==> src/rtl/host_pkg.sv <==
// host_pkg
//   Shared definitions for the host receive path: the assembler state
//   encoding, default sizing and the host command codes.
package host_pkg;

    typedef enum logic [1:0] {
        ST_IDLE      = 2'd0,
        ST_COLLECT   = 2'd1,
        ST_SEND      = 2'd2,
        ST_WAIT_DONE = 2'd3
    } state_t;

    localparam int MAX_BYTES_DEFAULT      = 128;
    localparam int TIMEOUT_CYCLES_DEFAULT = 1000;

    // Host command codes carried in payload byte 0.
    localparam logic [7:0] CMD_ENCRYPT_CONFIG = 8'h01;
    localparam logic [7:0] CMD_READ_YAW       = 8'h03;

endpackage

==> src/rtl/host_rx_timeout_counter.sv <==
// host_rx_timeout_counter
//   Counts idle cycles while enabled and emits a registered one-cycle
//   pulse on the cycle the count reaches TIMEOUT_CYCLES.
// Ports:
//   clk, reset  clock, asynchronous active-high reset
//   clear       restart the count from zero (wins over enable)
//   enable      count this cycle
//   expired     one-cycle pulse: TIMEOUT_CYCLES enabled cycles since clear
module host_rx_timeout_counter #(
    parameter int TIMEOUT_CYCLES = 1000
) (
    input  logic clk,
    input  logic reset,
    input  logic clear,
    input  logic enable,
    output logic expired
);

    localparam int CW = $clog2(TIMEOUT_CYCLES + 1);
    localparam logic [CW-1:0] LAST = CW'(TIMEOUT_CYCLES - 1);

    logic [CW-1:0] count;

    // NOTE: sequential state uses non-blocking assignments only, so every
    // flop samples the pre-edge values regardless of statement order.
    always_ff @(posedge clk or posedge reset) begin
        if (reset) begin
            count   <= '0;
            expired <= 1'b0;
        end else if (clear) begin
            count   <= '0;
            expired <= 1'b0;
        end else if (enable) begin
            count   <= count + 1'b1;
            // Registered so the pulse lines up with count == TIMEOUT_CYCLES.
            expired <= (count == LAST);
        end else begin
            expired <= 1'b0;
        end
    end

endmodule

==> src/rtl/host_rx_packet_assembler.sv <==
// host_rx_packet_assembler
//   Collects a length-prefixed byte frame from the host link into one wide
//   packet word, strobes it to the downstream decoder and holds it (with
//   backpressure on the byte source) until the decoder reports done.
//   Bad lengths and stalled frames are dropped with a frame_error pulse.
// Ports:
//   clk, reset            clock, asynchronous active-high reset
//   rx_byte/valid/ready   byte stream from the host link
//   input_data            assembled packet, payload byte k at [8k+7:8k]
//   send_packet           one-cycle strobe, input_data valid
//   done, error           downstream completion and its error flag
//   frame_error           one-cycle pulse, frame discarded
//   last_error            error captured at the most recent done
//   busy                  assembler not idle
module host_rx_packet_assembler
    import host_pkg::*;
#(
    parameter int MAX_BYTES      = MAX_BYTES_DEFAULT,
    parameter int TIMEOUT_CYCLES = TIMEOUT_CYCLES_DEFAULT
) (
    input  logic                   clk,
    input  logic                   reset,
    input  logic [7:0]             rx_byte,
    input  logic                   rx_valid,
    output logic                   rx_ready,
    output logic [MAX_BYTES*8-1:0] input_data,
    output logic                   send_packet,
    input  logic                   done,
    input  logic                   error,
    output logic                   frame_error,
    output logic                   last_error,
    output logic                   busy
);

    localparam int IDX_W = (MAX_BYTES > 1) ? $clog2(MAX_BYTES) : 1;
    localparam logic [8:0] MAX_LEN = 9'(MAX_BYTES);

    state_t           state, state_next;
    logic [IDX_W-1:0] index;
    logic [7:0]       remaining;
    logic             len_error;
    logic             expired;
    logic             len_ok;
    logic             load_frame, store_byte, last_byte;
    logic             bad_len, drop_frame, take_done;
    logic             timer_clear, timer_enable;

    assign len_ok = (rx_byte != 8'd0) && ({1'b0, rx_byte} <= MAX_LEN);

    always_ff @(posedge clk or posedge reset) begin
        if (reset) state <= ST_IDLE;
        else       state <= state_next;
    end

    // NOTE: every signal driven here gets a default first so no path can
    // leave it unassigned and infer a latch.
    always_comb begin
        state_next = state;
        rx_ready   = 1'b0;
        load_frame = 1'b0;
        store_byte = 1'b0;
        last_byte  = 1'b0;
        bad_len    = 1'b0;
        drop_frame = 1'b0;
        take_done  = 1'b0;
        case (state)
            ST_IDLE: begin
                rx_ready = 1'b1;
                if (rx_valid) begin
                    if (len_ok) begin
                        load_frame = 1'b1;
                        state_next = ST_COLLECT;
                    end else begin
                        bad_len = 1'b1;
                    end
                end
            end
            ST_COLLECT: begin
                // The expiring cycle refuses bytes so none lands in a
                // frame that is being thrown away.
                if (expired) begin
                    drop_frame = 1'b1;
                    state_next = ST_IDLE;
                end else begin
                    rx_ready = 1'b1;
                    if (rx_valid) begin
                        store_byte = 1'b1;
                        if (remaining == 8'd1) begin
                            last_byte  = 1'b1;
                            state_next = ST_SEND;
                        end
                    end
                end
            end
            ST_SEND: state_next = ST_WAIT_DONE;
            ST_WAIT_DONE: begin
                if (done) begin
                    take_done  = 1'b1;
                    state_next = ST_IDLE;
                end
            end
            default: state_next = ST_IDLE;
        endcase
    end

    assign busy = (state != ST_IDLE);

    // NOTE: the packet register is reset like any other flop; it is the
    // decoder-facing output and must read as zero straight out of reset.
    always_ff @(posedge clk or posedge reset) begin
        if (reset) begin
            input_data  <= '0;
            index       <= '0;
            remaining   <= '0;
            send_packet <= 1'b0;
            len_error   <= 1'b0;
            last_error  <= 1'b0;
        end else begin
            send_packet <= last_byte;
            len_error   <= bad_len;
            if (take_done) last_error <= error;
            if (load_frame) begin
                // Clearing on load keeps unwritten payload bytes at zero.
                input_data <= '0;
                remaining  <= rx_byte;
                index      <= '0;
            end else if (store_byte) begin
                input_data[{index, 3'b000} +: 8] <= rx_byte;
                remaining <= remaining - 1'b1;
                index     <= index + 1'b1;
            end else if (drop_frame) begin
                input_data <= '0;
            end
        end
    end

    assign timer_clear  = (state != ST_COLLECT) || store_byte;
    assign timer_enable = (state == ST_COLLECT) && !expired;

    host_rx_timeout_counter #(
        .TIMEOUT_CYCLES(TIMEOUT_CYCLES)
    ) u_timeout (
        .clk    (clk),
        .reset  (reset),
        .clear  (timer_clear),
        .enable (timer_enable),
        .expired(expired)
    );

    // Both sources are flops and expired can only be high in COLLECT, so
    // the merged pulse is glitch-free and lands on the expiring cycle.
    assign frame_error = len_error | expired;

endmodule
==> config.mk <==
export PLATFORM = ihp-sg13g2
export DESIGN_NAME = host_rx_packet_assembler
export DESIGN_NICKNAME = d
export VERILOG_FILES = /design/src/rtl/host_pkg.sv /design/src/rtl/host_rx_timeout_counter.sv /design/src/rtl/host_rx_packet_assembler.sv
export SDC_FILE = /design/constraint.sdc
export NUM_CORES = 2
export LEC_CHECK = 0
export ABC_AREA = 1
export BUFFER_PORTS_ARGS = -buffer_cell sg13g2_buf_2
export CORE_MARGIN = 22
export CORE_UTILIZATION = 50
export DETAILED_ROUTE_END_ITERATION = 12
export GPL_TIMING_DRIVEN = 1
export PLACE_DENSITY = 0.74
export RECOVER_POWER = 100
export SYNTH_ARGS = -nofsm -noshare
export SYNTH_HDL_FRONTEND = slang
export SYNTH_HIERARCHICAL = 1
export SYNTH_SLANG_ARGS = --single-unit
==> constraint.sdc <==
create_clock -name clk -period 23.7 [get_ports clk]
set_clock_uncertainty 0.05 [all_clocks]
set_input_delay 1.185 -clock clk [delete_from_list [all_inputs] [get_ports clk]]
set_output_delay 1.185 -clock clk [all_outputs]
set_load 0.02 [all_outputs]
==> reports/metrics.yaml <==
r2r_start: "index[0]"
synth_area_um2: 94600
syn_inst: 5678
rr_worst_depth: 17
die_h_um: 479
critPathArrivalTime_ns: 4.15
rows: 114
final-hold-violation-count: 0
antenna_found_initial: 2
power_w: 0.00551
cellPowerDensity_nw_per_um2: 51.9
hp-class: "flop to flop"
crit_type: "flop to flop"
max_clock_freq_mhz: 256
critPathMostFrequentCell: "buf_1"
grt_pass1_vias: 45400
whs_path_depth: 2
wl_um: 288000
rsz0062_at_grt: "false"
cp_slowest_stage_delay_ns: 0.41
syn-num-nets: 5691
min_period_ns: 3.91
crit_fanout: 8
slew_headroom_pct: 56.8
gp_congestion: 0.637
tns_ns: 0
ctsResizeCount: 0
cp-end-kind: "flop"
synth_most_common_cell: "nand2_1"
final_area_um2: 106000
dr.pass1.iters: 5
layout.nets: 7048
drcViolationCount: 0
cts_tree: "done"
finalSetupViolations: 0
yosysTopAreaCell: "dfrbpq_1"
holdPathEnd: "input_data[199]"
hold_buffers: 0
worst_ep_required_time_ns: 23.94
grt_first_pass_wirelength_um: 400000
io_buffers: 1041
dpl.hpwl_um: 232000
placed_cells: 6852
grt.total_usage_pct: 15.7
grt_max_degree: 17
critPathLaunchType: "flop"
p_leak_nw: 5600
tap_cells: 0
synth.avg_cell_area_um2: 16.7
areaGrowthSynthToFinish_pct: 12.3
synth_seq_area_share_pct: 54.6
routedWlPerCell_um: 41.0
cts_setup_buffers: 0
worstReg2RegEnd: "input_data[429]"
ys_types: 32
diodes: 0
violations: "fanout limit"
vdd_ir_drop_max_v: 0.00331
cts.reportedPaths.clkPinSlew_ns: 0.03
netlist_top_cells_area: "dfrbpq_1 55%, nand2_1 19%, nand3_1 8.7%, nor3_2 3.1%, buf_8 3.1%"
initial_core_util_pct: 50.5
dieArea_um2: 229000
ys_warn_count: 4
post_dp_cell_area_um2: 100000
slew_violations: 0
synth_seq_cells: 1055
io_pins: 1042
fin_cells: 7038
dr_total_vias: 46700
hold_start: "input_data[199]"
status: "finished, violations left"
reg2reg_slack_ns: 19.79
clock_sinks: 1055
synth_ff_type: "dfrbpq_1"
layout-drive-gt1-share_pct: 6.28
worst_path_max_delay_cell: "nor2_1"
core_area_um2: 187000
worst_pin_slew_ns: 1.08
ant_nets: 0
clkLatencyLatePin_ns: 0.42
pre_cts_slack_ns: 19.70
critPathBufInv: 8
cts_htree_levels: 5
chipWidth_um: 479
cts_buffers: 181
max-cap-violations: 0
synthDominantCellAreaShare_pct: 54.6
drv_fanout: 1
crit_family: "buffers and inverters"
grt_overflow: 0
cts_root_buf: "buf_16"
setup_ws_ns: 19.79
ys_top_cells_by_count: "2485 x nand2_1, 1055 x dfrbpq_1, 905 x nand3_1"
drtIter0Drc: 3590
clockBufferDepth: 4
worstPathCellList: "nor2_1, nand3_1, nor2b_2, nand2_1, buf_1, nand2_1, nand2_1, nor2_1, buf_1, buf_1, buf_1, buf_1, buf_1, buf_1, buf_1, nand3_1, nand2_1"
post-route-period-util_pct: 16.5
via_per_inst: 6.63
==> registers in the layout, summed over array words and instances, names as in the netlist <==
name	flops
len_error	1
u_timeout/count	10
send_packet	1
index	7
state	2
u_timeout/expired	1
remaining	8
last_error	1
input_data	1024
==> per-stage QoR <==
| step | utilization (%) | hold WS, ns |
|---|---|---|
| after floorplan | - | 0.223 |
| after global placement | 53.4 | 0.225 |
| after detailed placement | 53.4 | 0.227 |
| after CTS | 57.9 | 0.235 |
| after global routing | 56.7 | 0.245 |
| final | 56.7 | 0.235 |
==> cell usage in the layout (no fill, tap or decap), types with 2 or more instances in the layout <==
cell type	count
a22oi_1	4
dfrbpq_1	1055
nand3_1	905
nand2_2	77
nor3_1	87
nand3b_1	2
a21oi_1	6
buf_16	185
nor4_2	3
nand4_1	44
and2_1	3
o21ai_1	42
nand2_1	2504
nor2_1	77
inv_1	55
xnor2_1	9
buf_1	1723
nor2b_1	12
nor3_2	155
buf_2	8
nand2b_1	3
nor4_1	62
inv_4	2
inv_2	9
==> cell families after synthesis <==
kind of cell           count (synthesis)  synth area share (%)
multiplexers                           1                0.0192
XOR/XNOR                               9                 0.138
AO/OA/AOI/OAI                         52                 0.506
buffers and inverters                622                  9.86
flip-flops                          1055                  54.6
AND/OR/NAND/NOR                     3939                  34.8
==> worst min-delay path, delay by kind of cell (launching register included) <==
family / cells / cell delay [ns]
AND/OR/NAND/NOR: 2 / 0.07
flip-flops: 1 / 0.18
==> per-layer routing <==
metal | track usage (%) | wire, µm | vias up
Metal1 | - | - | 21800
Metal5 | 0.262 | 1690 | -
Metal3 | 26.2 | 135000 | 2014
Metal2 | 36.0 | 134000 | 22800
Metal4 | 1.22 | 18000 | 62
==> where the power goes <==
part           internal, W  switching, W
combinational     0.000220       0.00105
sequential         0.00250     0.0000342
clock              0.00114      0.000566
==> cell type report <==
cell class | count | area (µm²)
clock buffers | 185 | 8390
clock inverters | 1 | 5.44
fillers | 10400 | 81200
inverters | 65 | 381
multi-input cells | 4001 | 33200
flip-flops and latches | 1055 | 51700
repair buffers | 1731 | 12600
==> how the worst max path moves through the flow <==
stage / start / to / slack, ns / cells past startpoint
detailed placement: rx_byte[2] / input_data[280] / 19.70 / 16
CTS: rx_byte[2] / input_data[24] / 20.17 / 16
global placement: rx_byte[2] / input_data[280] / 19.79 / 16
finish: index[0] / input_data[429] / 19.79 / 17
global route: index[0] / input_data[429] / 19.43 / 17
floorplan: reset / index[0] / 4.78 / 1
Note: power is estimated with default switching activity, not from simulation.
